--- config.mk ---
export PLATFORM = asap7
export DESIGN_NAME = spcpu
export DESIGN_NICKNAME = d
export VERILOG_FILES = /design/src/rtl/pkg_cpu.sv /design/src/rtl/spcpu_alu.sv /design/src/rtl/spcpu.sv
export SDC_FILE = /design/constraint.sdc
export NUM_CORES = 1
export LEC_CHECK = 0
export BUFFER_PORTS_ARGS = -buffer_cell BUFx4_ASAP7_75t_R
export CORE_UTILIZATION = 68
export CORNER = BC
export DETAILED_ROUTE_END_ITERATION = 10
export GPL_TIMING_DRIVEN = 0
export PLACE_DENSITY = 0.88
export SYNTH_ARGS = -nofsm -noshare
export SYNTH_HDL_FRONTEND = slang
export SYNTH_SLANG_ARGS = --single-unit
--- constraint.sdc ---
# times in ps, capacitances in fF
create_clock -name clk -period 810 [get_ports clk]
set_input_delay 81 -clock clk [delete_from_list [all_inputs] [get_ports clk]]
set_output_delay 81 -clock clk [all_outputs]
set_load 3 [all_outputs]
--- src/rtl/pkg_cpu.sv ---
// pkg_cpu: shared widths, access-size codes, opcode and state encodings for spcpu
package pkg_cpu;
    localparam int DW = 16;
    localparam int NREG = 16;
    localparam logic cpu_data_acc_sz_8 = 1'b0;
    localparam logic cpu_data_acc_sz_16 = 1'b1;
    typedef enum logic [3:0] {
        OP_ADD, OP_SUB, OP_AND, OP_OR, OP_XOR, OP_LSR, OP_LDI, OP_LUI,
        OP_LDW, OP_STW, OP_LDB, OP_STB, OP_BZ, OP_JMP, OP_SYS, OP_HALT
    } opcode_t;
    typedef enum logic [2:0] {FETCH_REQ, FETCH_WAIT, EXEC, MEM_REQ, MEM_WAIT, HALT} state_t;
endpackage

--- src/rtl/spcpu_alu.sv ---
// spcpu_alu: combinational two-operand ALU for the register-register opcodes
module spcpu_alu
    import pkg_cpu::*;
(
    input  opcode_t       op,
    input  logic [DW-1:0] a,
    input  logic [DW-1:0] b,
    output logic [DW-1:0] y
);
    always_comb
        y = op == OP_ADD ? a + b :
            op == OP_SUB ? a - b :
            op == OP_AND ? a & b :
            op == OP_OR  ? a | b :
            op == OP_XOR ? a ^ b :
                           a >> b[3:0];
endmodule

--- src/rtl/spcpu.sv ---
// spcpu: 16-bit multi-cycle CPU with a request/ready memory port and one level interrupt
module spcpu
    import pkg_cpu::*;
#(
    parameter logic [15:0] RESET_PC = 16'h0000,
    parameter logic [15:0] INT_VECTOR = 16'h0010
) (
    input  logic        clk,
    input  logic        reset,
    input  logic        interrupt,
    input  logic        data_ready,
    input  logic [15:0] temp_data_in,
    output logic [15:0] temp_data_out,
    output logic [15:0] data_inout_addr,
    output logic        data_acc_sz,
    output logic        data_inout_we,
    output logic        req_rdwr,
    output logic [15:0] debug_vec
);
    logic [DW-1:0] regs [NREG];
    logic [DW-1:0] pc, ir, spc, va, vb, alu_y;
    logic ie, irq_take, fetching, mem_phase, mem_wide, mem_store;
    logic [3:0] ra, rb;
    logic [7:0] imm;
    opcode_t op;
    state_t state, state_n;

    assign op = opcode_t'(ir[15:12]);
    assign ra = ir[11:8];
    assign rb = ir[7:4];
    assign imm = ir[7:0];
    assign va = regs[ra];
    assign vb = regs[rb];
    assign mem_wide = !ir[13];
    assign mem_store = ir[12];
    assign irq_take = state == FETCH_REQ && ie && interrupt;
    assign fetching = state == FETCH_REQ || state == FETCH_WAIT;
    assign mem_phase = state == MEM_REQ || state == MEM_WAIT;
    assign debug_vec = regs[0];

    spcpu_alu alu (.op(op), .a(va), .b(vb), .y(alu_y));

    // bus outputs derive from state and registers that cannot change until the wait completes
    always_comb begin
        req_rdwr = !reset && ((state == FETCH_REQ && !irq_take) || state == MEM_REQ);
        data_inout_addr = reset ? '0 : fetching ? pc : mem_phase ? {vb[15:1], vb[0] & !mem_wide} : '0;
        data_acc_sz = (reset || !mem_phase) ? cpu_data_acc_sz_16 : (mem_wide ? cpu_data_acc_sz_16 : cpu_data_acc_sz_8);
        data_inout_we = !reset && mem_phase && mem_store;
        temp_data_out = data_inout_we ? va : '0;
    end

    always_comb begin
        state_n = state;
        case (state)
            FETCH_REQ:  state_n = irq_take ? FETCH_REQ : FETCH_WAIT;
            FETCH_WAIT: state_n = data_ready ? EXEC : FETCH_WAIT;
            EXEC:       state_n = ir[15:14] == 2'b10 ? MEM_REQ : op == OP_HALT ? HALT : FETCH_REQ;
            MEM_REQ:    state_n = MEM_WAIT;
            MEM_WAIT:   state_n = data_ready ? FETCH_REQ : MEM_WAIT;
            HALT:       state_n = HALT;
            default:    state_n = FETCH_REQ;
        endcase
    end

    always_ff @(posedge clk)
        state <= reset ? FETCH_REQ : state_n;

    always_ff @(posedge clk) begin
        if (reset) begin
            pc <= RESET_PC;
            ir <= '0;
            spc <= '0;
            ie <= 1'b0;
            for (int i = 0; i < NREG; i++) regs[i] <= '0;
        end else begin
            case (state)
                FETCH_REQ: if (irq_take) begin
                    spc <= pc;
                    ie <= 1'b0;
                    pc <= INT_VECTOR;
                end
                FETCH_WAIT: if (data_ready) begin
                    ir <= temp_data_in;
                    pc <= pc + 16'd2;
                end
                EXEC: case (op)
                    OP_LDI:  regs[ra] <= {8'h00, imm};
                    OP_LUI:  regs[ra] <= {imm, va[7:0]};
                    OP_BZ:   if (va == '0) pc <= pc + {{7{imm[7]}}, imm, 1'b0};
                    OP_JMP:  pc <= va;
                    OP_SYS: begin
                        ie <= imm[1:0] == 2'd0 ? 1'b0 : imm[1:0] == 2'd3 ? ie : 1'b1;
                        pc <= imm[1:0] == 2'd2 ? spc : pc;
                    end
                    default: if (op <= OP_LSR) regs[ra] <= alu_y;
                endcase
                MEM_WAIT: if (data_ready && !mem_store)
                    regs[ra] <= mem_wide ? temp_data_in : {8'h00, temp_data_in[7:0]};
                default: ;
            endcase
        end
    end
endmodule

After elaboration in Yosys (flattened, before gate mapping)
Memory sizes are Yosys's and may differ from the RTL's. A register that Yosys moved wholly into a read port is not among the register bits.
Index checks and enable logic that the tools add are counted.
{ "totals": {"out_inout_bits": 51, "mem_bits_rw": 256, "regBits": 52, "mem_count": 1} }
{ "mem_list": {"columns": ["memory", "words", "width", "rd", "rd_ports_with_merged_regs", "write_ports", "line", "source"], "rows": [
  ["regs", 16, 16, 3, 2, 16, "spcpu.sv:20", "logic [DW-1:0] regs [NREG];"]
]} }
{ "classes": {"n_eq_ne": 25, "shift": 1, "order_cmp": 1, "add_sub_neg": 4, "reduce_logical": 27, "n_mux": 58, "bitwise_logic": 7} }
{ "op_table": {"columns": ["operator", "n"], "rows": [
  ["16-bit 2-to-1 mux", 18],
  ["16-bit one-hot mux with 3 select lines", 2],
  ["16-bit adder", 2],
  ["1-bit 2-to-1 mux", 27],
  ["4-bit 2-to-1 mux", 5],
  ["3-bit one-hot mux with 6 select lines", 1],
  ["16-bit by 2-bit adder with 16-bit output (second input constant)", 1],
  ["16-bit bitwise AND", 1],
  ["4-bit == test (second input constant)", 4],
  ["16-bit zero test", 1],
  ["16-bit bitwise OR", 1],
  ["16-bit OR reduction", 1],
  ["16-bit by 4-bit right shift with 16-bit output", 1],
  ["16-bit subtractor", 1],
  ["16-bit bitwise XOR", 1],
  ["4-bit by 3-bit == test with 1-bit output (second input constant)", 3],
  ["3-bit 2-to-1 mux", 3],
  ["3-bit inequality test (second input constant)", 3],
  ["4-bit by 2-bit == test with 1-bit output (second input constant)", 2],
  ["1-bit logical AND", 7],
  ["2-bit == test (second input constant)", 3],
  ["3-bit by 2-bit == test with 1-bit output (second input constant)", 2],
  ["3-bit == test (second input constant)", 2],
  ["6-bit AND reduction", 1],
  ["20 further kinds", 30]
]} }

Depth between registers and ports, before layout
Gate-level depths: netlist of the first run.
{ "logic_depth": {"depth_word": 10, "depth_mapped": 21} }

Modules after synthesis
Synthesis of the first run repeated with hierarchy kept, for this count alone.
{ "unflattened": {"hier_cells": 2960, "hier_area_um2": 345.663} }
{ "modules_own_cells": {"columns": ["module", "instances", "area_each_um2", "cells_each", "seq_area_each_um2"], "rows": [
  ["spcpu", 1, 297.301, 2494, 92.146],
  ["spcpu_alu", 1, 48.362, 466, 0.000]
]} }

Worst setup path after synthesis of the first run
OpenSTA, ideal clock, no wires.
{ "synth_path": {"path_type": "reg2reg", "startpoint": "register (tool-made name)", "endpoint": "memory regs[8][12]", "setup_time_ps": 15.1, "synth_period_minus_slack_ps": 452.1, "required_time_ps": 794.9, "arrival_ps": 437.0, "path_buffers": 4, "path_slack_ps": 357.9, "stages_incl_launch_ff": 21, "path_cell_list": "DFFHQNx1 BUFx3 INVx1 BUFx2 BUFx3 OA211x2 OR3x1 NAND3x1 NAND2x1 INVx1 FAx1 OA31x2 OA22x2 OA21x2 AOI211x1 OA21x2 XNOR2x2 AO221x1 AO31x2 BUFx2 OA21x2"} }
{ "synth_lines": {"columns": ["item", "line"], "rows": [
  ["to (decl)", "spcpu.sv:20"]
]} }

==> key figures, run 1 <==
Critical path
  – Setup crit end kind: flip-flop
  – Data arrival time of the critical path: 611 ps
  – WS Path Type: reg -> reg
  – Critical Path Source Type: flip-flop
  – Critical Path RT: a little under 900 ps
  – CP Max Fanout: 10

Worst hold path
  – Min-delay worst type: in -> reg

Detailed routing
  – Initial DRC count: 1296
  – Avg WL per Cell: roughly 3.9 microns
  – DR DRC count: 0
  – Routed WL: 12500 microns
  – Routed wire length on M4: 2620 microns
  – Vias: 32953
  – WL M3: approximately 5600 microns
  – M2 WL: approximately 3200 microns
  – 1st-pass router iterations: 4
  – Remaining antenna violation count: 0
  – Routed vias/inst: 10.1

Cells and area
  – # fillers: 2664
  – N_diodes: 0
  – Total Nets Final: 3105
  – Most common cell after layout, fill and taps aside: DFFHQNx1
  – Most frequent cells in the layout: DFFHQNx1 (316), NAND2x1 (314), OA211x2 (313)
  – Share of cells above drive strength 1: 0.394
  – Area Overhead vs Synth: 5.86%

Floorplanning
  – Die W: 24.7 microns
  – Chip height: ~25 microns
  – Core area: 507 sq um
  – IO Count: 71
  – Die ar.: approximately 600 sq um
  – Num rows: 83
  – Initial Utilization: 0.689

Logic synthesis
  – Post-Syn Area: 349 sq um
  – Register area share after synthesis: 0.264
  – Asr flop ratio synth: 0
  – Syn_area_per_cell: 0.117 sq um
  – FF+latch count, synth: 316
  – Syn Nets: 3016
  – Yosys Warn Count: 1
  – Top_reg_cell synth: DFFHQNx1
  – Number of library cell types mapped by synthesis: 49
  – Syn Inst Count: between 2000 and 3000

Global route
  – First-pass GRT wire length: 17300 microns
  – Global route overflow: 0
  – Largest net degree at the start of global routing: 28
  – All-Layer GR Usage: 0.236
  – Vias in the first global route: 27938

Power and ir drop
  – Max rail drop VDD: 2620 uV
  – Total leakage power: ~280 nW
  – Pwr Density: 5010 nW/um^2

STA
  – Fin worst setup slack: 260 ps
  – Worst-margin pin slew: between 100 and 150 ps
  – Relative slew slack: 0.687
  – Accumulated negative setup slack: 0 ps
  – Post-route clock period utilization: 0.679
  – Final Hold Viols: 0
  – RSZ-0062 raised after global routing: no
  – Final min period: 550 ps
  – Worst clock skew: 10.3 ps
  – Final-report setup violation count: 0
  – Max-slew violation count: 0
  – Hold WS: 37.1 ps
  – Maximum clock rate: 1.82 GHz

Clocking
  – Clk sink count: 316
  – CTS tree: done
  – Worst-Skew Late Latency: between 70 and 80 ps
  – CTS hold repair buffers: 0
  – Total CTS buffers: 18
  – Post-CTS setup repair buffer count: 0
  – Clk buf depth: 3
  – Clock-pin slew on the worst setup and hold paths: ~18 ps
  – Gates resized, CTS repair: 0
  – H-tree Lvls: 1
  – Root buffer cell: BUFx8

Place
  – Pre-CTS setup slack: 275 ps
  – # port buffers: 69
  – Final HPWL DP: between 9000 and 10000 microns
  – Routability cong.: about 0.76

Outcome
  – Status: completed

Flow run
  – Max-cap violations: 0
## layer usage
metal / vias to the layer above / share of wire / global-route usage
M1: 10793 / - / -
M2: 16555 / 0.25 / 0.465
M3: 4601 / 0.45 / 0.462
M4: 892 / 0.21 / 0.118
M5: 94 / 0.081 / 0.109
M6: 18 / 0.0070 / 0.00335
M7: - / 0.0030 / 0.00540
## kinds of logic after synthesis
group           Yosys count  synth area share
compound gates         1134             0.366
xor+xnor                 52            0.0239
fa+ha+maj                27            0.0116
buf+inv                 521            0.0928
flops                   316             0.264
simple gates            939             0.242
## worst max-delay path, cell delays in order, from the launching register on
cell and delay [ps]:
DFFHQNx1 37, BUFx3 19, INVx1 10, BUFx2 28, BUFx3 31, OA211x2 34
OR3x1 30, NAND3x1 25, NAND2x1 31, INVx1 18, FAx1 21, OA31x2 27
OA22x2 22, OA21x2 22, AOI211x1 22, OA21x2 24, XNOR2x2 20, AO221x1 22
AO31x2 24, BUFx2 29, OA21x2 23
## final timing paths
path                                               start                    endpoint  slack, ps  cells after the start
worst max-delay path                           flip-flop  regs[12][12]$_SDFFCE_PN0P_        260                     20
worst min-delay path                     temp_data_in[1]          ir[1]$_SDFFE_PP0P_         37                      2
worst max register to register                 flip-flop  regs[12][12]$_SDFFCE_PN0P_        260                     20
worst min register to register  regs[7][0]$_SDFFCE_PN0P_    regs[7][0]$_SDFFCE_PN0P_         44                      2
## Yosys cell counts (4+ instances only)
cell type,count,area (sq um)
AND2x2,128,11.2
NAND2x1,314,27.5
BUFx3,20,1.75
AOI22x1,9,1.31
NAND3x1,13,2.08
OA211x2,313,36.5
MAJx2,20,2.62
XNOR2x2,43,6.90
OA33x2,4,0.583
AOI221x1,10,2.04
OA21x2,230,23.5
NOR2x1,50,4.37
AO221x1,34,4.96
FAx1,7,1.43
AO211x2,10,2.33
OR3x1,161,14.1
BUFx4f,5,0.583
AND4x1,10,1.02
OAI21x1,144,16.8
AO21x1,261,22.8
AO22x1,12,1.57
DFFHQNx1,316,92.1
AOI211x1,12,2.10
XOR2x2,8,1.28
AO32x1,25,2.92
OR4x1,29,2.96
OAI22x1,24,3.50
AND3x1,158,13.8
BUFx6f,7,1.02
OA31x2,4,0.875
OR5x1,9,1.05
AO222x2,4,0.700
OA22x2,5,0.729
OR2x2,58,5.07
BUFx2,240,17.5
INVx1,244,10.7
AOI21x1,22,2.57
NOR3x1,5,0.802
## sequential cells by signal, indices dropped and copies added (netlist names), named ones only
register and count:
pc 16, spc 16, regs 256, state 3, ie 1, ir 16
## per-stage QoR
stage | util | std cells | instance area, sq um | total power, mW
floorplan | - | 2989 | 349 | 1.25
global placement | 0.712 | 3224 | 361 | 1.36
detailed placement | 0.712 | 3224 | 361 | 1.37
CTS | 0.729 | 3256 | 370 | 1.82
global route | 0.729 | 3256 | 370 | 1.86
finish | 0.729 | 3256 | 370 | 1.85
## report_power, final
group / leakage [nW] / switching (mW) / total, mW / internal, mW
Sequential: 52.1 / 0.00945 / 0.610 / 0.601
Clock: 7.40 / 0.237 / 0.479 / 0.242
Combinational: 219 / 0.423 / 0.763 / 0.340
Total: 279 / 0.669 / 1.85 / 1.18
## cell type report
class                   count  area [sq um]  area share
repair buffers             69          7.04      0.0190
flip-flops and latches    316          92.1       0.249
well taps                 166          4.84      0.0131
inverters                 246          10.8      0.0292
clock buffers              25          6.75      0.0183
clock inverters             7          1.84     0.00497
plain buffers             275          21.6      0.0585
multi-input cells        2152           225       0.608
Note: power is estimated with default switching activity, not from simulation.
==> run 2, diff against run 1 <==
--- a/config.mk
+++ b/config.mk
@@ -5,12 +5,13 @@
 export SDC_FILE = /design/constraint.sdc
 export NUM_CORES = 1
 export LEC_CHECK = 0
+export ABC_AREA = 1
 export BUFFER_PORTS_ARGS = -buffer_cell BUFx4_ASAP7_75t_R
-export CORE_UTILIZATION = 68
+export CORE_UTILIZATION = 64
 export CORNER = BC
 export DETAILED_ROUTE_END_ITERATION = 10
 export GPL_TIMING_DRIVEN = 0
-export PLACE_DENSITY = 0.88
+export PLACE_DENSITY = 0.84
 export SYNTH_ARGS = -nofsm -noshare
 export SYNTH_HDL_FRONTEND = slang
 export SYNTH_SLANG_ARGS = --single-unit
==> constraint.sdc (replaced) <==
# times in ps, capacitances in fF
create_clock -name clk -period 560 [get_ports clk]
set_input_delay 56 -clock clk [delete_from_list [all_inputs] [get_ports clk]]
set_output_delay 56 -clock clk [all_outputs]
set_load 3 [all_outputs]
==> run 2 against run 1 <==
  * Critical path depth did not move
  * Clock skew fell by 0.34 ps
  * Maximum frequency rose by 6.4%
  * Combinational power rose by 42%
  * Via count fell by 1.7%
  * Register-to-register slack got worse by 220 ps
  * Critical path type unchanged
  * Cell count rose by 13%
  * Non-clock buffer count fell by 61
  * Largest power group unchanged
  * Routed wire length fell by 3.9%
  * Synthesized area rose by 9.1%
==> key figures, run 2 <==
STA
  – Relative slew slack: 0.660 (-0.0272)
  – RSZ-0062 raised after global routing: no
  – Worst-margin pin slew: 109 ps (+8.69 ps)
  – Maximum clock rate: 1.93 GHz (+6.4%)
  – Worst clock skew: 9.92 ps (-0.339 ps)
  – Accumulated negative setup slack: 0 ps (unchanged)
  – Final-report setup violation count: 0 (unchanged)
  – Max-slew violation count: 0 (unchanged)
  – Post-route clock period utilization: 0.923 (+0.244)
  – Final min period: 517 ps (-33.2 ps)
  – Final Hold Viols: 0 (unchanged)

Cells and area
  – Design Area, Final: 402 sq um (+8.6%)
  – Multi-input logic area: 249 sq um (+11%)
  – Most frequent cells in the layout: NAND2x1 (694), OAI21x1 (458), INVx1 (444)
  – Total Nets Final: 3518 (+13%)
  – # fillers: 3091 (+16%)
  – Largest register by flop count: regs
  – Share of cells above drive strength 1: 0.200 (-0.195)
  – N_diodes: 0 (unchanged)
  – Area Overhead vs Synth: 5.35%
  – Max reg flops: 256 (unchanged)
  – Most common cell after layout, fill and taps aside: NAND2x1
  – FF+latch area: 92.1 sq um (unchanged)

Logic synthesis
  – Number of library cell types mapped by synthesis: 42 (-14%)
  – Post-Syn Area: 381 sq um (+9.1%)
  – Syn Inst Count: 3401 (+14%)
  – Asr flop ratio synth: 0 (unchanged)
  – Yosys Warn Count: 1 (unchanged)
  – Top_reg_cell synth: DFFHQNx1
  – Register area share after synthesis: 0.242 (-0.0220)
  – Syn Nets: 3428 (+14%)
  – Syn_area_per_cell: 0.112 sq um (-4.1%)
  – Top cell type's share of synthesized area: 0.242 (-0.0220)
  – Top cells by count, synth: NAND2x1 (694), OAI21x1 (458), INVx1 (444)
  – Cell taking the most area after synthesis: DFFHQNx1
  – Most numerous cell in the Yosys netlist: NAND2x1
  – Top cells by area, synth: DFFHQNx1 (24%), NAND2x1 (16%), OAI21x1 (14%)
  – FF+latch count, synth: 316 (unchanged)

Power and ir drop
  – Pwr Density: 6680 nW/um^2 (+33%)
  – Total leakage power: 278 nW (-0.35%)
  – Clock power share: 0.267 (+0.009)
  – Sw Pwr: 1.05 mW (+56%)
  – Comb pwr share: 0.403 (-0.009)
  – Seq pwr share: 0.331 (+0.002)
  – Max rail drop VDD: 2830 uV (+8.0%)
  – Switching part of the total: 0.389 (+0.0283)
  – Pint: 1.64 mW (+39%)

Detailed routing
  – Remaining antenna violation count: 0 (unchanged)
  – 1st-pass router iterations: 4 (unchanged)
  – DR DRC count: 0 (unchanged)
  – Initial DRC count: 614 (-53%)
  – Avg WL per Cell: 3.27 microns (-15%)
  – Routed vias/inst: 8.80 (-13%)
  – Vias: 32391 (-1.7%)
  – Routed WL: 12100 microns (-3.9%)

Flow run
  – Max-cap violations: 0 (unchanged)

Global route
  – M4 Use GR: 0.0777 (-0.0403)
  – Global route overflow: 0 (unchanged)
  – M3 track demand over resource: 0.424 (-0.0376)
  – Largest net degree at the start of global routing: 26 (-7.1%)
  – All-Layer GR Usage: 0.202 (-0.0340)
  – GRT Max-Usage Layer: M3
  – First-pass GRT wire length: 17100 microns (-1.1%)
  – Vias in the first global route: 28556 (+2.2%)
  – M2 Track Usage GR: 0.412 (-0.0532)

Critical path
  – CP delay by family, top: buffers and inverters
  – Data arrival time of the critical path: 569 ps (-42 ps)
  – Setup crit end kind: flip-flop
  – Cells along the critical path: BUFx3 > BUFx2 > AOI21x1 > AOI21x1 > AOI21x1 > NAND2x1 > NAND2x1 > BUFx3 > BUFx3 > FAx1 > INVx1 > FAx1 > NOR3x2 > NOR2x2 > OAI21x1 > OR2x2 > AOI21x1 > AOI21x1 > BUFx6f > OAI21x1
  – Critical Path Source Type: flip-flop
  – Crit-path max cell delay: 56 ps (+19 ps)
  – Most used cell, CP: AOI21x1
  – Buffers & Inverters on Critical Path: 6 (unchanged)
  – Critical Path RT: 612 ps (-258 ps)
  – CP Max Fanout: 11 (+1)
  – Setup slack, reg-to-reg: 43 ps (-217 ps)
  – Slowest cell on the critical path: DFFHQNx1
  – WS Path Type: reg -> reg

Place
  – Routability cong.: 0.711 (-6.5%)
  – Area of placed instances: 394 sq um (+8.9%)
  – Final HPWL DP: 9110 microns (-7.5%)
  – # port buffers: 70 (+1.4%)

Clocking
  – Worst-Skew Late Latency: 74 ps (about the same)
  – Clock-pin slew on the worst setup and hold paths: 17 ps (about the same)
  – H-tree Lvls: 1 (unchanged)
  – Total CTS buffers: 18 (unchanged)
  – Root buffer cell: BUFx8
  – Post-CTS setup repair buffer count: 0 (unchanged)
  – CTS tree: done
  – Clk sink count: 316 (unchanged)
  – Gates resized, CTS repair: 0 (unchanged)
  – Clk buf depth: 3 (unchanged)
  – CTS hold repair buffers: 0 (unchanged)

Outcome
  – Status: completed

Floorplanning
  – Chip height: 26.4 microns (+7.0%)
  – Initial Utilization: 0.644 (-0.0449)
  – IO Count: 71 (unchanged)
  – Die ar.: 697 sq um (+15%)
  – Die W: 26.4 microns (+7.0%)
  – Core area: 592 sq um (+17%)
  – Num rows: 90 (+8.4%)

Worst hold path
  – Min-delay worst type: in -> reg
  – Hold Startpoint: temp_data_in[8]
==> run 2: changes by cell type after synthesis, sizes merged, moves of 84 or more <==
cell	delta
INV	+207
NAND2	+397
NOR2	+147
AOI21	+356
AND3	-121
OAI21	+314
AO21	-84
OA211	-294
OR3	-159
==> run 2: kinds of logic after synthesis <==
| logic type | count (synthesis) | share of synthesized area |
|---|---|---|
| compound gates | 1280 | 0.373 |
| flops | 316 | 0.242 |
| fa+ha+maj | 10 | 0.00478 |
| buf+inv | 666 | 0.105 |
| simple gates | 1081 | 0.255 |
| xor+xnor | 48 | 0.0203 |
==> run 2: final cells by class <==
| cell class | instances | area share |
|---|---|---|
| Clock inverter | 4 | 0.00113 |
| Sequential cell | 316 | 0.229 |
| Timing Repair Buffer | 70 | 0.0178 |
| Clock buffer | 27 | 0.0188 |
| Tap cell | 180 | 0.0131 |
| Multi-Input combinational cell | 2419 | 0.620 |
| Buffer | 213 | 0.0493 |
| Inverter | 453 | 0.0500 |
==> run 2: power by group through the flow <==
stage          logic, mW  registers, mW  clock network (mW)
2_1_floorplan      0.895          0.915                   0
3_3_place_gp        1.04          0.917                   0
3_5_place_dp        1.06          0.918                   0
4_1_cts             1.06          0.890               0.706
5_1_grt             1.10          0.888               0.729
6_report            1.08          0.887               0.716
==> run 2: final timing paths <==
kind / end / cells after the start
setup / recovery: regs[15][15]$_SDFFCE_PN0P_ / 20
hold / removal: ir[8]$_SDFFE_PP0P_ / 3
setup reg to reg: regs[15][15]$_SDFFCE_PN0P_ / 20
hold reg to reg: spc[15]$_SDFFE_PP0P_ / 1
==> run 2: worst register-to-register path, stage delays in order (launching register included) <==
cell,delay (ps)
DFFHQNx1,56
BUFx3,31
BUFx2,38
AOI21x1,15
AOI21x1,11
AOI21x1,10
NAND2x1,14
NAND2x1,13
BUFx3,25
BUFx3,35
FAx1,25
INVx1,17
FAx1,47
NOR3x2,32
NOR2x2,15
OAI21x1,13
OR2x2,21
AOI21x1,10
AOI21x1,30
BUFx6f,28
OAI21x1,13
==> run 2: per-layer routing <==
layer	vias up	wire length [microns]	share of wire
M2	17044	3340	0.28
M5	40	623	0.052
M6	14	24	0.0020
M7	-	45	0.0037
M4	570	2140	0.18
M1	11229	-	-
M3	3494	5890	0.49
==> run 2: through the flow <==
step / hold WS, ps / power, mW / setup WS (ps) / instances / utilization
after floorplan: 34.7 / 1.81 / 139 / 3401 / -
after global placement: 35.6 / 1.96 / 73.4 / 3651 / 0.665
after detailed placement: 35.9 / 1.97 / 71.5 / 3651 / 0.665
after CTS: 19.5 / 2.65 / 61.5 / 3682 / 0.678
after global routing: 16.9 / 2.72 / 41.7 / 3682 / 0.678
final: 18.9 / 2.68 / 42.9 / 3682 / 0.678
==> run 3, diff against run 2 <==
--- a/config.mk
+++ b/config.mk
@@ -7,11 +7,11 @@
 export LEC_CHECK = 0
 export ABC_AREA = 1
 export BUFFER_PORTS_ARGS = -buffer_cell BUFx4_ASAP7_75t_R
-export CORE_UTILIZATION = 64
+export CORE_UTILIZATION = 60
 export CORNER = BC
 export DETAILED_ROUTE_END_ITERATION = 10
 export GPL_TIMING_DRIVEN = 0
-export PLACE_DENSITY = 0.84
+export PLACE_DENSITY = 0.79
 export SYNTH_ARGS = -nofsm -noshare
 export SYNTH_HDL_FRONTEND = slang
 export SYNTH_SLANG_ARGS = --single-unit
==> run 3 against run 2 <==
  * Die area is 6.2% higher
  * Clock skew decreased by 1.0 ps
  * Clock power is 3% lower
  * Critical path depth unchanged
  * Flip-flop and latch count did not move
  * Worst hold slack improved by 1.1 ps
  * Routed wire length up 2.2%
  * Design area grew 0.40%
  * First-iteration DRC count increased by 9.3%
==> key figures, run 3 (synthesized netlist as in run 2, its figures left out) <==
Floorplanning
  – IO Count: 71 (unchanged)
  – Num rows: 93 (+3.3%)
  – Core area: 632 sq um (+6.8%)
  – Die ar.: 740 sq um (+6.2%)
  – Initial Utilization: 0.603 (-0.0408)
  – Chip height: 27.2 microns (+3.0%)
  – Die W: 27.2 microns (+3.0%)

Power and ir drop
  – Sw Pwr: 1.06 mW (+1.4%)
  – Max rail drop VDD: 2940 uV (+4.1%)
  – Pwr Density: 6620 nW/um^2 (-0.99%)
  – Seq pwr share: 0.333 (+0.002)
  – Pint: 1.61 mW (-1.9%)
  – Clock power share: 0.261 (-0.006)
  – Comb pwr share: 0.406 (+0.003)
  – Switching part of the total: 0.397 (+0.00782)
  – Total leakage power: 277 nW (-0.14%)

STA
  – RSZ-0062 raised after global routing: no
  – Fin worst setup slack: 41.6 ps (-1.28 ps)
  – Final Hold Viols: 0 (unchanged)
  – Relative slew slack: 0.671 (+0.0110)
  – Max-slew violation count: 0 (unchanged)
  – Maximum clock rate: 1.93 GHz (-0.25%)
  – Worst clock skew: 8.91 ps (-1.01 ps)
  – Final min period: 518 ps (+1.28 ps)
  – Final-report setup violation count: 0 (unchanged)
  – Accumulated negative setup slack: 0 ps (unchanged)
  – Worst-margin pin slew: 105 ps (-3.51 ps)
  – Post-route clock period utilization: 0.926 (+0.00229)

Cells and area
  – N_diodes: 0 (unchanged)
  – Largest register by flop count: regs
  – Most frequent cells in the layout: NAND2x1 (694), OAI21x1 (458), INVx1 (444)
  – Core Util, Final: 0.638 (-0.0405)
  – # fillers: 3360 (+8.7%)
  – Max reg flops: 256 (unchanged)
  – Share of cells above drive strength 1: 0.200 (+0.000228)
  – Total Nets Final: 3519 (+0.028%)
  – Most common cell after layout, fill and taps aside: NAND2x1
  – Area Overhead vs Synth: 5.76%

Critical path
  – Critical Path Source Type: flip-flop
  – WS Path Type: reg -> reg
  – Data arrival time of the critical path: 570 ps (about the same)
  – Setup crit end kind: flip-flop
  – Buffers & Inverters on Critical Path: 6 (unchanged)
  – Most used cell, CP: AOI21x1
  – Cells along the critical path: BUFx3 > BUFx2 > AOI21x1 > AOI21x1 > AOI21x1 > NAND2x1 > NAND2x1 > BUFx3 > BUFx3 > FAx1 > INVx1 > FAx1 > NOR3x2 > NOR2x2 > OAI21x1 > OR2x2 > AOI21x1 > AOI21x1 > BUFx6f > OAI21x1
  – Critical Path RT: 612 ps (about the same)
  – Slowest cell on the critical path: DFFHQNx1
  – CP delay by family, top: buffers and inverters
  – Setup slack, reg-to-reg: 42 ps (about the same)
  – CP Max Fanout: 11 (unchanged)
  – Crit-path max cell delay: 56 ps (about the same)

Global route
  – All-Layer GR Usage: 0.195 (-0.00651)
  – Global route overflow: 0 (unchanged)
  – Vias in the first global route: 28478 (-0.27%)
  – Largest net degree at the start of global routing: 26 (unchanged)
  – First-pass GRT wire length: 17300 microns (+1.2%)

Clocking
  – Post-CTS setup repair buffer count: 0 (unchanged)
  – Root buffer cell: BUFx8
  – Clk buf depth: 3 (unchanged)
  – Clk sink count: 316 (unchanged)
  – Clock-pin slew on the worst setup and hold paths: 16 ps (about the same)
  – H-tree Lvls: 1 (unchanged)
  – CTS tree: done
  – Gates resized, CTS repair: 0 (unchanged)
  – CTS hold repair buffers: 0 (unchanged)
  – Total CTS buffers: 19 (+1)
  – Worst-Skew Late Latency: 72 ps (-2 ps)

Detailed routing
  – 1st-pass router iterations: 4 (unchanged)
  – Routed WL: 12300 microns (+2.2%)
  – Initial DRC count: 671 (+9.3%)
  – Avg WL per Cell: 3.30 microns (+0.72%)
  – Remaining antenna violation count: 0 (unchanged)
  – Routed vias/inst: 8.62 (-2.0%)
  – DR DRC count: 0 (unchanged)
  – Vias: 32219 (-0.53%)

Worst hold path
  – Min-delay worst type: in -> reg

Outcome
  – Status: completed

Place
  – Routability cong.: 0.679 (-4.5%)
  – Pre-CTS setup slack: 69.2 ps (-2.29 ps)
  – # port buffers: 70 (unchanged)
  – Final HPWL DP: 9250 microns (+1.5%)

Flow run
  – Max-cap violations: 0 (unchanged)
[run 3: changes by cell type in the layout (fill, tap and decap cells not counted)]
cell	before	now
BUFx12	3	2
BUFx2	113	112
BUFx24	2	1
CKINVDCx10	0	1
CKINVDCx5p33	0	1
INVx3	0	2
INVx6	0	1
INVx8	2	1
[run 3: metal layers]
| layer | global-route usage | routed length [microns] |
|---|---|---|
| M2 | 0.400 | 3570 |
| M7 | 0.00545 | 43 |
| M5 | 0.0673 | 710 |
| M3 | 0.404 | 5920 |
| M4 | 0.0761 | 2050 |
| M6 | 0.000252 | 28 |
[run 3: through the flow]
| step | total power, mW | instances | area [sq um] | hold WS [ps] |
|---|---|---|---|---|
| after floorplan | 1.81 | 3401 | 381 | 34.7 |
| after global placement | 1.96 | 3704 | 395 | 35.6 |
| after detailed placement | 1.97 | 3704 | 395 | 36.2 |
| after CTS | 2.64 | 3736 | 403 | 17.0 |
| after global routing | 2.70 | 3736 | 403 | 18.8 |
| final | 2.67 | 3736 | 403 | 20.1 |
[run 3: power groups by stage]
| stage | sequential (mW) | clock (mW) | combinational, mW |
|---|---|---|---|
| floorplan | 0.915 | 0 | 0.895 |
| global placement | 0.918 | 0 | 1.05 |
| detailed placement | 0.918 | 0 | 1.06 |
| CTS | 0.890 | 0.689 | 1.06 |
| global route | 0.888 | 0.713 | 1.10 |
| finish | 0.889 | 0.697 | 1.08 |
[run 3: worst paths after layout]
check	startpoint	end	cells after the start
max	flip-flop	regs[14][15]$_SDFFCE_PN0P_	20
min	reset	state[0]$_SDFF_PP0_	4
max reg2reg	flip-flop	regs[14][15]$_SDFFCE_PN0P_	20
min reg2reg	spc[15]$_SDFFE_PP0P_	spc[15]$_SDFFE_PP0P_	1
[run 3: area by class of cell]
class	count	area, sq um	area share
multi-input cells	2419	249	0.618
flip-flops and latches	316	92.1	0.229
inverters	453	20.1	0.0498
plain buffers	213	19.8	0.0491
repair buffers	70	7.14	0.0177
clock buffers	24	6.79	0.0169
well taps	233	6.79	0.0169
clock inverters	8	1.24	0.00307
[run 3: worst register-to-register path: cells and delay by family, from the launching register on]
family | cells | stage delay, ps
buffers and inverters | 6 | 178
AO/OA/AOI/OAI | 7 | 105
flip-flops | 1 | 56
AND/OR/NAND/NOR | 5 | 94
adder cells (fa/ha/maj) | 2 | 69
